--- config.mk ---
export PLATFORM = asap7
export DESIGN_NAME = snake_head_ctrl
export DESIGN_NICKNAME = d
export VERILOG_FILES = /design/src/rtl/snake_head_ctrl.sv
export SDC_FILE = /design/constraint.sdc
export NUM_CORES = 1
export LEC_CHECK = 0
export CORE_MARGIN = 1.5
export CORE_UTILIZATION = 63
export CORNER = WC
export DETAILED_ROUTE_END_ITERATION = 7
export DONT_BUFFER_PORTS = 1
export PLACE_DENSITY = 0.84
export SETUP_SLACK_MARGIN = 15.0
export SYNTH_ARGS = -nofsm -noshare
export SYNTH_HDL_FRONTEND = slang
export SYNTH_SLANG_ARGS = --single-unit
--- constraint.sdc ---
# times in ps, capacitances in fF
create_clock -name clk -period 759 [get_ports clk]
set_clock_uncertainty 20 [all_clocks]
set_input_delay 151.8 -clock clk [delete_from_list [all_inputs] [get_ports clk]]
set_output_delay 151.8 -clock clk [all_outputs]
set_load 2 [all_outputs]
--- src/rtl/snake_head_ctrl.sv ---
// Snake head controller: steers the head from key pulses, moves it on each tick,
// detects collisions, broadcasts length/eat events and requests new apples.
module snake_head_ctrl #(
  parameter int unsigned GRID_W   = 16,
  parameter int unsigned GRID_H   = 16,
  parameter int unsigned START_X  = 4,
  parameter int unsigned START_Y  = 8,
  parameter int unsigned INIT_LEN = 3,
  parameter int unsigned MAX_LEN  = 255,
  localparam int unsigned XW = $clog2(GRID_W),
  localparam int unsigned YW = $clog2(GRID_H)
) (
  input  logic          clk,
  input  logic          reset,
  input  logic          key_up,
  input  logic          key_down,
  input  logic          key_left,
  input  logic          key_right,
  input  logic          tick,
  input  logic          occupied,
  input  logic          apple_ack,
  input  logic [XW-1:0] apple_x,
  input  logic [YW-1:0] apple_y,
  output logic [1:0]    direction,
  output logic [XW-1:0] head_x,
  output logic [YW-1:0] head_y,
  output logic [XW-1:0] next_x,
  output logic [YW-1:0] next_y,
  output logic [7:0]    hold_time,
  output logic          eat_apple,
  output logic          apple_req,
  output logic          apple_valid,
  output logic          game_over
);

  typedef enum logic [1:0] {S_IDLE, S_RUN, S_OVER} state_t;
  typedef enum logic [1:0] {D_RIGHT = 2'b00, D_DOWN = 2'b01, D_LEFT = 2'b10, D_UP = 2'b11} dir_t;

  state_t        r_state, w_state_n;
  dir_t          r_dir, w_dir_n, r_pend, w_pend_n, w_key_dir;
  logic [XW-1:0] r_head_x, w_head_x_n, r_apple_x, w_apple_x_n, w_next_x;
  logic [YW-1:0] r_head_y, w_head_y_n, r_apple_y, w_apple_y_n, w_next_y;
  logic [7:0]    r_hold, w_hold_n;
  logic          r_eat, w_eat_n, r_req, w_req_n, r_valid, w_valid_n;
  logic          w_key_any, w_off_grid;

  assign w_key_any = key_up | key_down | key_left | key_right;

  always_comb begin
    if (key_up)        w_key_dir = D_UP;
    else if (key_down) w_key_dir = D_DOWN;
    else if (key_left) w_key_dir = D_LEFT;
    else               w_key_dir = D_RIGHT;
  end

  // Candidate position wraps silently at the edges; w_off_grid flags those moves.
  always_comb begin
    w_next_x   = r_head_x;
    w_next_y   = r_head_y;
    w_off_grid = 1'b0;
    case (r_pend)
      D_RIGHT: begin
        w_next_x   = r_head_x + XW'(1);
        w_off_grid = (r_head_x == XW'(GRID_W - 1));
      end
      D_LEFT: begin
        w_next_x   = r_head_x - XW'(1);
        w_off_grid = (r_head_x == '0);
      end
      D_UP: begin
        w_next_y   = r_head_y + YW'(1);
        w_off_grid = (r_head_y == YW'(GRID_H - 1));
      end
      default: begin
        w_next_y   = r_head_y - YW'(1);
        w_off_grid = (r_head_y == '0);
      end
    endcase
  end

  always_comb begin
    w_state_n   = r_state;
    w_dir_n     = r_dir;
    w_pend_n    = r_pend;
    w_head_x_n  = r_head_x;
    w_head_y_n  = r_head_y;
    w_hold_n    = r_hold;
    w_eat_n     = 1'b0;
    w_req_n     = r_req;
    w_valid_n   = r_valid;
    w_apple_x_n = r_apple_x;
    w_apple_y_n = r_apple_y;
    case (r_state)
      S_IDLE: begin
        if (key_up | key_down | key_right) begin
          w_state_n = S_RUN;
          w_pend_n  = key_up ? D_UP : (key_down ? D_DOWN : D_RIGHT);
          w_req_n   = 1'b1;
        end
      end
      S_RUN: begin
        if (r_req && apple_ack) begin
          w_apple_x_n = apple_x;
          w_apple_y_n = apple_y;
          w_valid_n   = 1'b1;
          w_req_n     = 1'b0;
        end
        // Tick evaluates with the pre-key pend_dir and pre-ack apple state.
        if (tick) begin
          if (w_off_grid || occupied) begin
            w_state_n = S_OVER;
            w_req_n   = 1'b0;
          end else begin
            w_head_x_n = w_next_x;
            w_head_y_n = w_next_y;
            w_dir_n    = r_pend;
            if (r_valid && (w_next_x == r_apple_x) && (w_next_y == r_apple_y)) begin
              w_eat_n   = 1'b1;
              w_hold_n  = (r_hold >= 8'(MAX_LEN)) ? r_hold : r_hold + 8'd1;
              w_valid_n = 1'b0;
              w_req_n   = 1'b1;
            end
          end
        end
        if (w_key_any && (w_key_dir != dir_t'(r_dir ^ 2'b10)))
          w_pend_n = w_key_dir;
      end
      default: w_req_n = 1'b0;
    endcase
  end

  always_ff @(posedge clk or negedge reset) begin
    if (!reset) begin
      r_state   <= S_IDLE;
      r_dir     <= D_RIGHT;
      r_pend    <= D_RIGHT;
      r_head_x  <= XW'(START_X);
      r_head_y  <= YW'(START_Y);
      r_hold    <= 8'(INIT_LEN);
      r_eat     <= 1'b0;
      r_req     <= 1'b0;
      r_valid   <= 1'b0;
      r_apple_x <= '0;
      r_apple_y <= '0;
    end else begin
      r_state   <= w_state_n;
      r_dir     <= w_dir_n;
      r_pend    <= w_pend_n;
      r_head_x  <= w_head_x_n;
      r_head_y  <= w_head_y_n;
      r_hold    <= w_hold_n;
      r_eat     <= w_eat_n;
      r_req     <= w_req_n;
      r_valid   <= w_valid_n;
      r_apple_x <= w_apple_x_n;
      r_apple_y <= w_apple_y_n;
    end
  end

  assign direction   = r_dir;
  assign head_x      = r_head_x;
  assign head_y      = r_head_y;
  assign next_x      = w_next_x;
  assign next_y      = w_next_y;
  assign hold_time   = r_hold;
  assign eat_apple   = r_eat;
  assign apple_req   = r_req;
  assign apple_valid = r_valid;
  assign game_over   = (r_state == S_OVER);

endmodule

==> Word-level counts from Yosys, hierarchy flattened <==
Index checks and enable logic that the tools add are counted.
{ "totals": {"ff_bits": 33, "elab_cells": 82} }
{ "op_classes": {"n_mux": 29, "bitwise": 7, "n_reduce_logical": 16, "order_cmp": 1, "addsub": 5, "eq_ne": 13} }
{ "op_table": {"columns": ["operator", "n"], "rows": [
  ["$mux W2", 9],
  ["$pmux W4 S2", 2],
  ["$mux W1", 14],
  ["$add A4 B1 Y4 const B", 2],
  ["$add A8 B1 Y8 const B", 1],
  ["$eq A4 B4 Y1", 2],
  ["$eq A4 B4 Y1 const B", 2],
  ["$ge A8 B8 Y1 const B", 1],
  ["$logic_not A4 Y1", 2],
  ["$ne A2 B2 Y1 const B", 4],
  ["$pmux W2 S2", 2],
  ["$sub A4 B1 Y4 const B", 2],
  ["$eq A2 B2 Y1 const B", 3],
  ["$reduce_and A3 Y1", 2],
  ["$reduce_and A5 Y1", 1],
  ["$logic_and A1 B1 Y1", 4],
  ["$logic_not A2 Y1", 2],
  ["$or A1 B1 Y1", 4],
  ["$reduce_and A4 Y1", 1],
  ["$not A1 Y1", 3],
  ["$pmux W1 S3", 1],
  ["$eq A2 B1 Y1 const B", 1],
  ["$ne A2 B2 Y1", 1],
  ["$pmux W1 S2", 1],
  ["other kinds (4)", 4]
]} }

==> Longest topological paths before layout <==
Gate-level depths: netlist of the first run.
{ "depth": {"depth_word": 9, "mapped_depth": 11, "ltp_nobuf": 9} }

==> Least setup slack after synthesis of the first run <==
Ideal clock, no wire load.
{ "synth_timing": {"path_kind": "register -> register", "startpoint": "register r_pend[0]", "endpoint": "register r_hold[4], in the netlist hold_time[4]", "required_ps": 699.6, "setup_slack_ps": 64.7, "setup_time_ps": 39.4, "period_less_slack_ps": 694.3, "t_arrival_ps": 634.9, "path_stages_with_launch": 11, "path_cell_list": "DFFASRHQNx1 BUFx2 BUFx3 OR2x2 FAx1 XOR2x2 OR3x1 NAND2x1 AND4x1 AND5x1 XNOR2x1"} }
{ "synth_via": {"elab_chain_cells": 6} }
{ "synth_lines": {"columns": ["item", "line", "rtl"], "rows": [
  ["start, declared", "40", "dir_t r_dir, w_dir_n, r_pend, w_pend_n, w_key_dir;"],
  ["start signal, assigned", "148", "r_pend <= w_pend_n;"],
  ["$eq A2 B2 Y1 or $logic_not A2 Y1 (tied branches)", "61", "case (r_pend)"],
  ["$reduce_or A2 Y1 (no source line) or $pmux W4 S2 (tied branches)", null, null],
  ["$pmux W4 S2 or $eq A4 B4 Y1 (tied branches)", "61, 117", null],
  ["$eq A4 B4 Y1 or $logic_and A1 B1 Y1 (tied branches)", "117", "if (r_valid && (w_next_x == r_apple_x) && (w_next_y == r_apple_y)) begin"],
  ["$logic_and A1 B1 Y1", "117", null],
  ["$reduce_and A5 Y1 (no source line) (*)", null, null],
  ["end signal, assigned", "139", "r_hold <= 8'(INIT_LEN);"],
  ["end signal, assigned", "151", "r_hold <= w_hold_n;"],
  ["end, declared", "43", "logic [7:0] r_hold, w_hold_n;"]
]} }
Every way passes the cells marked *; elsewhere a longest branch is shown, timed or not.
A chain may end at the register's enable or synchronous reset.

==> Worst setup path after layout of the first run <==
{ "layout_timing": {"startpoint": "register r_head_x[1], in the netlist head_x[1]", "endpoint": "output next_x[1]"} }
{ "layout_via": {"elab_chain_cells": 2} }
{ "layout_lines": {"columns": ["item", "line", "rtl"], "rows": [
  ["start, declared", "41", "logic [XW-1:0] r_head_x, w_head_x_n, r_apple_x, w_apple_x_n, w_next_x;"],
  ["start signal, assigned", "137", "r_head_x <= XW'(START_X);"],
  ["start signal, assigned", "149", "r_head_x <= w_head_x_n;"],
  ["$sub A4 B1 Y4 or $add A4 B1 Y4 (tied branches)", "67, 63", null],
  ["$pmux W4 S2 (*)", "61", null],
  ["end, declared", "27", "output logic [XW-1:0] next_x,"]
]} }
Marks and branches as above.

==> results of run 1 <==
[placed cells by master, fill, tap and decap left out]
cell type,count
AND4x1_ASAP7_75t_R,11
DFFASRHQNx1_ASAP7_75t_R,33
OR3x1_ASAP7_75t_R,12
OR4x1_ASAP7_75t_R,7
AO22x2_ASAP7_75t_R,1
OA21x2_ASAP7_75t_R,19
NAND2x1_ASAP7_75t_R,22
NOR2x1_ASAP7_75t_R,10
AOI211x1_ASAP7_75t_R,3
NAND3x1_ASAP7_75t_R,1
FAx1_ASAP7_75t_R,2
INVx2_ASAP7_75t_R,2
XNOR2x2_ASAP7_75t_R,16
AOI21x1_ASAP7_75t_R,4
OR5x1_ASAP7_75t_R,2
OAI21x1_ASAP7_75t_R,2
NOR3x1_ASAP7_75t_R,2
AND5x1_ASAP7_75t_R,3
TIEHIx1_ASAP7_75t_R,33
OA33x2_ASAP7_75t_R,1
OR4x2_ASAP7_75t_R,1
OR2x2_ASAP7_75t_R,8
XNOR2x1_ASAP7_75t_R,2
AND2x2_ASAP7_75t_R,9
BUFx2_ASAP7_75t_R,11
BUFx10_ASAP7_75t_R,2
XOR2x2_ASAP7_75t_R,7
OA211x2_ASAP7_75t_R,7
AND3x1_ASAP7_75t_R,5
AO211x2_ASAP7_75t_R,2
INVx1_ASAP7_75t_R,36
AO21x2_ASAP7_75t_R,1
AO21x1_ASAP7_75t_R,9
[critical path: stages, from the launching register on]
cell                     delay (ps)
DFFASRHQNx1_ASAP7_75t_R         130
INVx1_ASAP7_75t_R                64
FAx1_ASAP7_75t_R                117
AND2x2_ASAP7_75t_R               52
AO21x1_ASAP7_75t_R               40
INVx1_ASAP7_75t_R                27
[cell families after synthesis]
family          Yosys count  synth area share
buf+inv                  49            0.0814
xor+xnor                 25             0.118
other cells               1           0.00128
compound gates           49             0.165
fa+ha+maj                 2            0.0119
simple gates             93             0.257
flops                    33             0.366
[stage by stage]
step | instance area, sq um | hold slack, ps | std cells
after floorplan | 35.6 | 60.4 | 284
after global placement | 36.3 | 64.6 | 329
after detailed placement | 36.3 | 68.9 | 329
after CTS | 37.2 | 2.37 | 337
after global routing | 37.2 | 0.686 | 338
final | 37.2 | 14.0 | 338
[sequential cells by signal, summed over array words and instances, names as in the netlist]
register and cells:
hold_time 8, head_x 4, head_y 4, r_apple_x 4, r_apple_y 4, direction 2, r_pend 2, r_state 2
apple_req 1, apple_valid 1, eat_apple 1
[where the power goes]
group	internal, W	switching, W
clock network	0.0000149	0.0000132
registers	0.0000323	0.00000162
logic	0.00000644	0.00000654
[path summary, 6_finish.rpt]
kind | start | to | slack [ps] | cells after the start
min in group clk | apple_x[1] | r_apple_x[1]$_DFFE_PN0P_ | 54 | 1
hold reg to reg | apple_valid$_DFFE_PN0P_ | apple_valid$_DFFE_PN0P_ | 68 | 1
setup / recovery | head_x[1]$_DFFE_PN0P_ | next_x[1] | 81 | 5
max in group asynchronous | reset | head_y[3]$_DFFE_PN1P_ | 633 | 1
setup reg to reg | head_x[1]$_DFFE_PN0P_ | hold_time[4]$_DFFE_PN0P_ | 82 | 8
hold / removal | reset | head_x[2]$_DFFE_PN1P_ | 14 | 0
[timing repair]
item | 4_1_cts | 5_1_grt
endpoints found under the hold margin | 0 | 3
hold buffers | 0 | 1
setup buffers | 0 | 0
[cell usage after synthesis (3+ instances only)]
library cell and n:
AND2x2_ASAP7_75t_R 9, AND3x1_ASAP7_75t_R 5, AND4x1_ASAP7_75t_R 11, AND5x1_ASAP7_75t_R 3, AO21x1_ASAP7_75t_R 9, AOI211x1_ASAP7_75t_R 3
AOI21x1_ASAP7_75t_R 4, BUFx2_ASAP7_75t_R 5, BUFx6f_ASAP7_75t_R 3, DFFASRHQNx1_ASAP7_75t_R 33, INVx1_ASAP7_75t_R 36, NAND2x1_ASAP7_75t_R 22
NOR2x1_ASAP7_75t_R 10, OA211x2_ASAP7_75t_R 7, OA21x2_ASAP7_75t_R 19, OR2x2_ASAP7_75t_R 8, OR3x1_ASAP7_75t_R 12, OR4x1_ASAP7_75t_R 7
XNOR2x2_ASAP7_75t_R 16, XOR2x2_ASAP7_75t_R 7
[layout make-up]
cell class,instances,area [sq um],area share
Multi-Input combinational cell,169,18.9,0.507
Timing Repair Buffer,5,0.365,0.00979
Sequential cell,33,12.5,0.336
Tie cell,33,1.44,0.0388
Clock buffer,8,0.846,0.0227
Tap cell,52,1.52,0.0407
Inverter,38,1.69,0.0454
[layer usage]
| layer | wire length [um] | up-vias | global-route usage |
|---|---|---|---|
| M1 | - | 871 | - |
| M4 | 71 | 30 | 0.0329 |
| M5 | 35 | 0 | 0.0248 |
| M2 | 212 | 1273 | 0.153 |
| M6 | 0 | 0 | 0 |
| M3 | 317 | 149 | 0.148 |
| M7 | 0 | - | 0 |
==> results.md, run 1 <==
Status:
- The flow ran to the end, and the final reports show no timing, DRC or antenna violations.

STA:
- The number of failing hold endpoints at the final stage is 0.
- The final max-slew violation count is 0.
- The number of setup violations in the final report is 0.
- Dividing the final minimum period by the clock period gives 0.893.
- Across all setup checks in the final design, the least slack found is 81.4 ps.
- Measured against its own limit, the worst slew margin works out to 0.271.
- The aggregate negative setup slack is 0 ps.
- The smallest clock period supported by the final layout is computed as roughly 680 ps.
- At the pin with the least slew margin, the transition time is 233 ps.
- Static timing analysis puts the maximum clock frequency at 1480 MHz.
- Setup repair after global routing left no endpoint under its margin.

Placement:
- Prior to clock tree synthesis, the placed netlist has a worst setup slack of 94.7 ps.
- The detailed-placement wirelength estimate is roughly 500 um.
- The number of buffers inserted by port buffering is 0.
- At the end of routability-driven placement, the weighted congestion stood at around 0.57.

Route:
- The remaining number of nets flagged by the antenna check after routing is 0.
- The detailed-route vias per instance is 6.87.
- The mean routed wirelength per cell is 1.88 um.
- The DRC violations left is 0.
- The via count is around 2,300.
- The first TritonRoute pass finished after 3 iterations.
- In this run, the number of DRC markers left after iteration 0 of detailed routing was between 50 and 60.
- For this block, the routed nets add up to around 640 um of wire.

Finish:
- The number of antenna diodes is 0.
- Counting the fill cells in the layout gives around 280.
- At the end of the flow the core is filled with cells to 0.722.
- The final layout contains approximately 300 nets.
- The area growth from synthesis to layout is 8.87%.
- The layout cell share with drive strength beyond 1 is 0.304.

Setup path:
- The data arrival time of the critical path is a little over 500 ps.
- The category of the worst setup path capture point is an output pin.
- The endpoint required time on the critical path is around 590 ps.
- The worst setup path is launched from a flop.
- The worst setup path is of the flop to output pin kind.
- The largest fanout on the critical path is 5.

Clocking:
- The post-CTS resize count is 0.
- Counting along the longest clock path gives a buffer depth of 2.
- The later-pin clock latency in the skew report is ~77 ps.
- After clock tree synthesis, the clock-pin slew on the worst setup and hold paths is about 46 ps.
- The number of sinks handled by clock tree synthesis is 33.
- The CTS root buffer is BUFx2_ASAP7_75t_R.
- Clock tree synthesis inserted a total of 5 buffers.
- The clock tree synthesis step divided the H-tree into 2 levels.
- TritonCTS built the clock tree.

Global route:
- The total overflow left after global routing is 0.
- The first global-routing pass estimated roughly 1.0 mm of wire.
- The number of global-route vias before repair is 2,162.
- The maximum number of pins on one net before global-route repair is 34.
- The overall global routing resource usage is 0.0736.

Power:
- The peak supply drop is 0.000887 V.
- The power per unit of standard cell area is 2020 nW/um^2.
- In this run the static leakage power is 367 nW.
- The total power consumption of the routed design is approximately 0.000075 W.

Yosys:
- The post-synth design cell area is between 30 and 40 sq um.
- The fraction of registers with async set or reset after synthesis is 1.00.
- Synthesis produced a netlist whose cell count is around 250.
- For this run, the number of Yosys warnings is 1.
- The number of synthesized register bits is 33.
- Synthesis instantiated 35 different standard cells from the library.
- The share of the Yosys chip area taken by registers is 0.366.
- The primary flip-flop cell chosen by synthesis mapping is DFFASRHQNx1_ASAP7_75t_R.
- The biggest area consumer among synthesized cells is DFFASRHQNx1_ASAP7_75t_R.
- Ranked by total cell area, the synthesized netlist is headed by DFFASRHQNx1_ASAP7_75t_R 37%, XNOR2x2_ASAP7_75t_R 7.5%, OA21x2_ASAP7_75t_R 5.7%.
- The fraction of synthesized cell area taken by the top area cell type is 0.366.
- Each instance of the synthesized netlist takes up on average 0.136 sq um.

Floorplanning:
- The I/O pin count is between 40 and 50.
- The area of the die is around 110 sq um.
- The die span in x is around 10 um.
- From bottom edge to top edge, the die measures roughly 10 um.
- The core region area is 51.6 sq um.
- The number of core rows is 26.
- The initial utilization of the core area, before any placement, comes to 0.663.

Job:
- The number of maximum-capacitance violations is 0.

Worst hold path:
- The class of the tightest hold or removal check is input pin to asynchronous set/reset pin.
Power figures use the tool's default switching activity.
==> run 2, diff against run 1 <==
--- a/config.mk
+++ b/config.mk
@@ -5,11 +5,15 @@
 export SDC_FILE = /design/constraint.sdc
 export NUM_CORES = 1
 export LEC_CHECK = 0
+export CAP_MARGIN = 25
+export CELL_PAD_IN_SITES_DETAIL_PLACEMENT = 1
+export CELL_PAD_IN_SITES_GLOBAL_PLACEMENT = 2
 export CORE_MARGIN = 1.5
-export CORE_UTILIZATION = 63
+export CORE_UTILIZATION = 41
 export CORNER = WC
 export DETAILED_ROUTE_END_ITERATION = 7
 export DONT_BUFFER_PORTS = 1
+export MAX_ROUTING_LAYER = M5
 export PLACE_DENSITY = 0.84
 export SETUP_SLACK_MARGIN = 15.0
 export SYNTH_ARGS = -nofsm -noshare
==> run 2 against run 1 <==
Against the previous run: global-route usage rose by 0.41 points; sequential power barely moved; clock power fell by 15%; combinational power barely moved; non-clock buffer count did not move; routed wire length rose by 11%; design area rose by 0.67%; critical path depth rose by 1; clock-buffer cell count fell by 1; sequential share of layout area fell by 0.22 points; highest routed layer unchanged.
==> results.md, run 2 (synthesized netlist as in run 1, its figures left out) <==
STA:
- The final max-slew violation count came to 0 (unchanged).
- The number of setup violations in the final report is 0 (unchanged).
- The maximum clock frequency came to 1460 MHz (was 1480 MHz).
- The number of failing hold endpoints at the final stage was 0 (unchanged).
- The transition time of the tightest slew-check pin is 232 ps (was 233 ps).
- The final critical path time including I/O delays and setup is 683 ps (was 678 ps).
- The relative slew slack was 0.276 (was 0.271).
- The final hold slack is 6.90 ps (was 14.0 ps).
- The final clock period utilization by the worst path is 0.900 (was 0.893).
- The aggregate negative setup slack is 0 ps (unchanged).
- Unrepaired setup endpoints after global routing: false (unchanged).

Finish:
- The leading cell type in the layout, fill and taps excluded is INVx1_ASAP7_75t_R (unchanged).
- The final design instance area without fill was 37.5 sq um (was 37.2 sq um).
- The number of antenna diodes was 0 (unchanged).
- The number of flip-flops under the largest register name is 8 (unchanged).
- The area growth from synthesis to layout is 9.59% (was 8.87%).
- The layout cell share with drive strength beyond 1 is 0.304 (unchanged).
- Commonest cells after routing, fill and taps aside: 36 x INVx1_ASAP7_75t_R, 33 x DFFASRHQNx1_ASAP7_75t_R, 33 x TIEHIx1_ASAP7_75t_R (unchanged).
- The register cell area after layout came to 12.5 sq um (unchanged).
- The number of nets in the layout came to 304 (unchanged).
- The post-layout utilization of the core is 0.464 (was 0.722).
- The number of filler cells placed in the layout was 542 (was 279).
- The area used by multi-input combinational logic came to 18.9 sq um (unchanged).

Power:
- The power per unit of standard cell area is 1900 nW/um^2 (was 2020 nW/um^2).
- The leakage dissipation is 362 nW (was 367 nW).
- The total power consumption of the routed design came to 0.0000712 W (was 0.0000753 W).
- The peak supply drop is 0.000478 V (was 0.000887 V).

Floorplanning:
- The I/O pin count is 47 (unchanged).
- The initial core utilization is 0.423 (was 0.663).
- The die span in x came to 12.1 um (was 10.4 um).
- The number of core rows was 33 (was 26).
- The die extent in y is 12.1 um (was 10.4 um).
- The core region area is 80.8 sq um (was 51.6 sq um).
- The area of the die is 147 sq um (was 107 sq um).

Status:
- Outcome: finished, final reports clean (unchanged).

Clocking:
- The clock transition time at the flip-flop clock pins of the worst setup and hold paths came to 49 ps (was 46 ps).
- The number of clock buffers inserted by TritonCTS was 5 (unchanged).
- The post-CTS resize count was 0 (unchanged).
- The maximum clock insertion buffer count is 2 (unchanged).
- The buffers inserted during post-CTS setup optimization is 0 (unchanged).
- The number of sinks handled by clock tree synthesis is 33 (unchanged).
- The CTS root buffer is BUFx2_ASAP7_75t_R (unchanged).
- The H-tree depth is 2 (unchanged).
- The TritonCTS clock tree is built (unchanged).
- The later-pin clock latency in the skew report is 77 ps (about the same).

Route:
- The detailed-routing iteration count for the pre-antenna-repair pass is 3 (unchanged).
- The mean routed wirelength per cell is 2.01 um (was 1.88 um).
- The detailed-route vias per instance is 6.52 (was 6.87).
- The via count came to 2,294 (was 2,323).
- The DRC violations left came to 0 (unchanged).
- The routed wire length is 706 um (was 637 um).
- The number of DRC markers in iteration 0 is 57 (was 59).
- The remaining number of nets flagged by the antenna check after routing is 0 (unchanged).

Setup path:
- The category of the worst setup path capture point is an output pin (unchanged).
- The beginning of the worst register-to-register path is r_pend[1]$_DFFE_PN0P_ (was head_x[1]$_DFFE_PN0P_).
- The worst-case reg-to-reg path depth came to 9 (was 8).
- The slack of the worst reg-to-reg path is 80 ps (was 82 ps).
- The critical path start-end classification was flop to output pin (unchanged).
- The type of element launching the critical path is a flop (unchanged).
- The reg-to-reg endpoint is hold_time[4]$_DFFE_PN0P_ (unchanged).
- The data arrival time of the critical path was 511 ps (was 506 ps).
- The largest fanout on the critical path was 6 (was 5).
- The endpoint required time on the critical path is 587 ps (about the same).

Global route:
- The maximum number of pins on one net before global-route repair is 33 (was 34).
- The final global-route overflow total came to 0 (unchanged).
- The first-pass GRT wire length came to 1.13 mm (was 1.04 mm).
- The overall global routing resource usage is 0.0777 (was 0.0736).
- The number of global-route vias before repair is 2,262 (was 2,162).

Placement:
- The placed cell area is 36.7 sq um (was 36.3 sq um).
- The number of buffers inserted by port buffering was 0 (unchanged).
- The placer congestion estimate is 0.566 (was 0.569).
- The detailed-placement wirelength estimate is 572 um (was 505 um).

Job:
- The number of maximum-capacitance violations is 0 (unchanged).

Worst hold path:
- The class of the tightest hold or removal check is input pin to asynchronous set/reset pin (unchanged).
## run 2: cell types whose count changed in the layout (fill, tap and decap cells not counted)
cell                change
BUFx10_ASAP7_75t_R      -2
INVx3_ASAP7_75t_R       +1
BUFx8_ASAP7_75t_R       +1
## run 2: worst max-delay path by stage
stage | startpoint | endpoint | slack [ps]
after global routing | r_pend[1]$_DFFE_PN0P_ | next_x[1] | 44
after floorplan | r_pend[0]$_DFFE_PN0P_ | hold_time[4]$_DFFE_PN0P_ | 65
after detailed placement | r_pend[1]$_DFFE_PN0P_ | hold_time[4]$_DFFE_PN0P_ | 88
after global placement | r_pend[1]$_DFFE_PN0P_ | hold_time[4]$_DFFE_PN0P_ | 85
after CTS | r_pend[1]$_DFFE_PN0P_ | next_x[1] | 68
final | r_pend[1]$_DFFE_PN0P_ | next_x[1] | 76
## run 2: area by class of cell
type | instances | share of cell area
tie cells | 33 | 0.0385
flip-flops and latches | 33 | 0.334
repair buffers | 5 | 0.00972
clock inverters | 1 | 0.00194
well taps | 66 | 0.0513
multi-input cells | 169 | 0.503
inverters | 38 | 0.0451
clock buffers | 7 | 0.0163
## run 2: metal layers
layer	track usage	wire [um]	up-vias
M4	0.0241	59	35
M7	-	0	-
M5	0.0256	46	0
M6	-	0	0
M3	0.121	346	119
M1	-	-	870
M2	0.121	254	1270
## run 2: worst max-delay path, stage by stage, from the launching register on
cell                     delay (ps)
DFFASRHQNx1_ASAP7_75t_R         130
INVx1_ASAP7_75t_R                50
AND2x2_ASAP7_75t_R               44
FAx1_ASAP7_75t_R                 93
AND2x2_ASAP7_75t_R               51
AO21x1_ASAP7_75t_R               40
INVx1_ASAP7_75t_R                27
## run 2: per-stage QoR
step | instances | setup slack [ps]
floorplan | 284 | 64.7
finish | 352 | 76.0
detailed placement | 343 | 88.3
global placement | 343 | 84.7
CTS | 352 | 67.6
global route | 352 | 44.1
## run 2: repair_timing
action | in CTS | in global routing
endpoints found under the hold margin | 2 | 0
endpoints found under the setup margin | 0 | 0
hold buffers | 1 | 0
## run 2: power by group
| group | switching [W] | internal [W] | total (W) |
|---|---|---|---|
| clock network | 0.0000137 | 0.0000102 | 0.0000239 |
| registers | 0.00000152 | 0.0000323 | 0.0000339 |
| logic | 0.00000662 | 0.00000648 | 0.0000134 |
| total | 0.0000218 | 0.0000490 | 0.0000712 |
==> run 3, diff against run 2 <==
--- a/config.mk
+++ b/config.mk
@@ -11,8 +11,10 @@
 export CORE_MARGIN = 1.5
 export CORE_UTILIZATION = 41
 export CORNER = WC
+export CTS_CLUSTER_DIAMETER = 5
 export DETAILED_ROUTE_END_ITERATION = 7
 export DONT_BUFFER_PORTS = 1
+export HOLD_SLACK_MARGIN = 3.0
 export MAX_ROUTING_LAYER = M5
 export PLACE_DENSITY = 0.84
 export SETUP_SLACK_MARGIN = 15.0
==> constraint.sdc (replaced) <==
# times in ps, capacitances in fF
create_clock -name clk -period 681 [get_ports clk]
set_clock_uncertainty 20 [all_clocks]
set_input_delay 136.2 -clock clk [delete_from_list [all_inputs] [get_ports clk]]
set_output_delay 136.2 -clock clk [all_outputs]
set_load 2 [all_outputs]
==> run 3 against run 2 <==
Against the previous run: final cell count increased by 2.3%; register-to-register slack got worse by 42 ps; die area unchanged; critical path type is now flop to flop; critical endpoint is now head_x[3]$_DFFE_PN0P_; highest routed layer unchanged.
==> results.md, run 3 (synthesized netlist as in run 1, its figures left out) <==
Finish:
- The leading cell type in the layout, fill and taps excluded is INVx1_ASAP7_75t_R (unchanged).
- Commonest cells after routing, fill and taps aside: 36 x INVx1_ASAP7_75t_R, 33 x DFFASRHQNx1_ASAP7_75t_R, 33 x TIEHIx1_ASAP7_75t_R (unchanged).
- The area growth from synthesis to layout is 11.9% (was 9.59%).
- The number of flip-flops under the largest register name was 8 (unchanged).
- The number of antenna diodes was 0 (unchanged).
- The layout cell share with drive strength beyond 1 is 0.330 (was 0.304).
- The number of nets in the layout is 312 (was 304).

Floorplanning:
- The die span in x came to 12.1 um (unchanged).
- The number of core rows came to 33 (unchanged).
- The core region area is 80.8 sq um (unchanged).
- The I/O pin count is 47 (unchanged).
- The initial core utilization is 0.423 (unchanged).
- The area of the die was 147 sq um (unchanged).
- The die extent in y came to 12.1 um (unchanged).

Route:
- The mean routed wirelength per cell is 2.05 um (was 2.01 um).
- The detailed-routing iteration count for the pre-antenna-repair pass is 2 (was 3).
- The detailed-route vias per instance is 6.53 (was 6.52).
- The routed wire length is 739 um (was 706 um).
- The via count was 2,349 (was 2,294).
- The DRC violations left is 0 (unchanged).
- The remaining number of nets flagged by the antenna check after routing is 0 (unchanged).
- The number of DRC markers in iteration 0 is 45 (was 57).

Setup path:
- The highest-delay cell along the critical path is DFFASRHQNx1_ASAP7_75t_R (unchanged).
- The data arrival time of the critical path is 675 ps (was 511 ps).
- The slack of the worst reg-to-reg path is 38 ps (was 80 ps).
- The category of the worst setup path capture point was a flop (was output pin).
- The largest fanout on the critical path is 16 (was 6).
- The reg-to-reg endpoint is head_x[3]$_DFFE_PN0P_ (was hold_time[4]$_DFFE_PN0P_).
- The type of element launching the critical path is a flop (unchanged).
- Cells along the critical path: BUFx2 > INVx1 > AND3x1 > OR5x1 > OR3x1 > BUFx2 > NAND2x1 > OA21x2 (was INVx1 > AND2x2 > FAx1 > AND2x2 > AO21x1 > INVx1).
- The delay of the slowest cell on the worst path is 106 ps (was 130 ps).
- The beginning of the worst register-to-register path is r_pend[0]$_DFFE_PN0P_ (was r_pend[1]$_DFFE_PN0P_).
- The endpoint required time on the critical path is 713 ps (was 587 ps).
- By instance count, the cell type seen most on the critical path is BUFx2_ASAP7_75t_R.
- The worst-case reg-to-reg path depth is 8 (was 9).
- The critical path start-end classification was flop to flop (was flop to output pin).
- The combined buffer and inverter count along the critical path came to 3 (was 2).
- The family of cells with the greatest summed delay on the critical path is simple AND/OR/NAND/NOR gates (was flip-flops).

Power:
- The total power consumption of the routed design is 0.0000809 W (was 0.0000712 W).
- The internal power of the cells is 0.0000551 W (was 0.0000490 W).
- The peak supply drop was 0.000494 V (was 0.000478 V).
- The portion of total power attributed to the clock network is 0.329 (was 0.335).
- The proportion of power drawn by flip-flops and latches is 0.467 (was 0.477).
- The proportion of power drawn by combinational gates is 0.204 (was 0.188).
- The leakage dissipation is 376 nW (was 362 nW).
- The switching power came to 0.0000254 W (was 0.0000218 W).
- The switching share of total power came to 0.314 (was 0.307).
- The power per unit of standard cell area was 2110 nW/um^2 (was 1900 nW/um^2).

Placement:
- The placer congestion estimate came to 0.556 (was 0.566).
- The minimum setup slack after placement is 26.2 ps (was 88.3 ps).
- The number of buffers inserted by port buffering is 0 (unchanged).
- The detailed-placement wirelength estimate is 586 um (was 572 um).

Global route:
- The overall global routing resource usage was 0.0812 (was 0.0777).
- The maximum number of pins on one net before global-route repair is 34 (was 33).
- The first-pass GRT wire length is 1.18 mm (was 1.13 mm).
- The number of global-route vias before repair is 2,330 (was 2,262).
- The final global-route overflow total is 0 (unchanged).

STA:
- The final max-slew violation count is 0 (unchanged).
- The maximum clock frequency is about 1600 MHz.
- The transition time of the tightest slew-check pin is 240 ps (was 232 ps).
- The relative slew slack came to 0.250 (was 0.276).
- The number of failing hold endpoints at the final stage was 0 (unchanged).
- The final critical path time including I/O delays and setup is ~640 ps.
- The aggregate negative setup slack is 0 ps (unchanged).
- Unrepaired setup endpoints after global routing: false (unchanged).
- The post-layout worst setup margin is 37.7 ps (was 76.0 ps).
- The final clock period utilization by the worst path is 0.945.
- The number of setup violations in the final report was 0 (unchanged).

Worst hold path:
- The worst hold path stage count is 1.
- The end point of the worst hold path is r_apple_y[0]$_DFFE_PN0P_.
- The worst hold path begins at apple_y[0].
- The class of the tightest hold or removal check is input pin to flop (was input pin to asynchronous set/reset pin).

Clocking:
- The maximum clock insertion buffer count came to 2 (unchanged).
- The TritonCTS clock tree is built (unchanged).
- The H-tree depth is 2 (unchanged).
- The post-CTS resize count is 0 (unchanged).
- The clock transition time at the flip-flop clock pins of the worst setup and hold paths came to 49 ps (about the same).
- The later-pin clock latency in the skew report is 77 ps (about the same).
- The number of sinks handled by clock tree synthesis is 33 (unchanged).
- The number of clock buffers inserted by TritonCTS is 5 (unchanged).
- The CTS root buffer is BUFx2_ASAP7_75t_R (unchanged).

Job:
- The number of maximum-capacitance violations is 0 (unchanged).

Status:
- Outcome: finished, final reports clean (unchanged).
[run 3: cell type report]
class	count	area, sq um
clock inverter	1	0.0729
tie	33	1.44
multi-input combinational	169	19.1
timing repair buffer	13	0.977
clock buffer	7	0.612
inverter	38	1.69
fill	556	42.5
sequential	33	12.5
tap	66	1.92
[run 3: worst max-delay path by stage]
stage                               start                  endpoint  slack (ps)  cells past startpoint
finish              r_pend[0]$_DFFE_PN0P_     head_x[3]$_DFFE_PN0P_          38                      8
global route        r_pend[0]$_DFFE_PN0P_     head_x[3]$_DFFE_PN0P_          18                      8
CTS                 r_pend[1]$_DFFE_PN0P_                 next_x[1]          16                      7
detailed placement  r_pend[1]$_DFFE_PN0P_  hold_time[6]$_DFFE_PN0P_          26                      9
global placement    r_pend[1]$_DFFE_PN0P_  hold_time[6]$_DFFE_PN0P_          37                      9
floorplan           r_pend[0]$_DFFE_PN0P_  hold_time[6]$_DFFE_PN0P_          19                     11
[run 3: power groups by stage]
stage	Combinational (W)	Sequential [W]	Clock, W
global route	0.0000176	0.0000378	0.0000287
floorplan	0.0000138	0.0000386	0
global placement	0.0000151	0.0000388	0
finish	0.0000165	0.0000377	0.0000266
CTS	0.0000164	0.0000377	0.0000275
detailed placement	0.0000152	0.0000389	0
[run 3: routing by layer]
| metal | global-route usage | wire (um) | up-vias |
|---|---|---|---|
| M7 | - | 0 | - |
| M6 | - | 0 | 0 |
| M5 | 0.0248 | 42 | 0 |
| M4 | 0.0201 | 52 | 36 |
| M3 | 0.128 | 366 | 114 |
| M2 | 0.131 | 277 | 1314 |
| M1 | - | - | 885 |
[run 3: worst register-to-register path, stage by stage, from the launching register on]
cell and delay [ps]:
DFFASRHQNx1_ASAP7_75t_R 106, BUFx2_ASAP7_75t_R 78, INVx1_ASAP7_75t_R 79, AND3x1_ASAP7_75t_R 44, OR5x1_ASAP7_75t_R 95, OR3x1_ASAP7_75t_R 60
BUFx2_ASAP7_75t_R 68, NAND2x1_ASAP7_75t_R 34, OA21x2_ASAP7_75t_R 36
[run 3: through the flow]
| step | instance area, sq um | hold slack (ps) | util | instances |
|---|---|---|---|---|
| after floorplan | 35.9 | 60.4 | - | 284 |
| after global placement | 37.2 | 66.8 | 0.460 | 347 |
| after detailed placement | 37.2 | 71.2 | 0.460 | 347 |
| after CTS | 38.1 | 34.6 | 0.471 | 357 |
| after global routing | 38.3 | 30.2 | 0.474 | 360 |
| final | 38.3 | 38.5 | 0.474 | 360 |
[run 3: repair_timing]
item	4_1_cts	5_1_grt
setup endpoints to repair	1	7
hold buffers	1	0
setup buffers	1	3
pin swaps	1	1
endpoints found under the hold margin	33	0
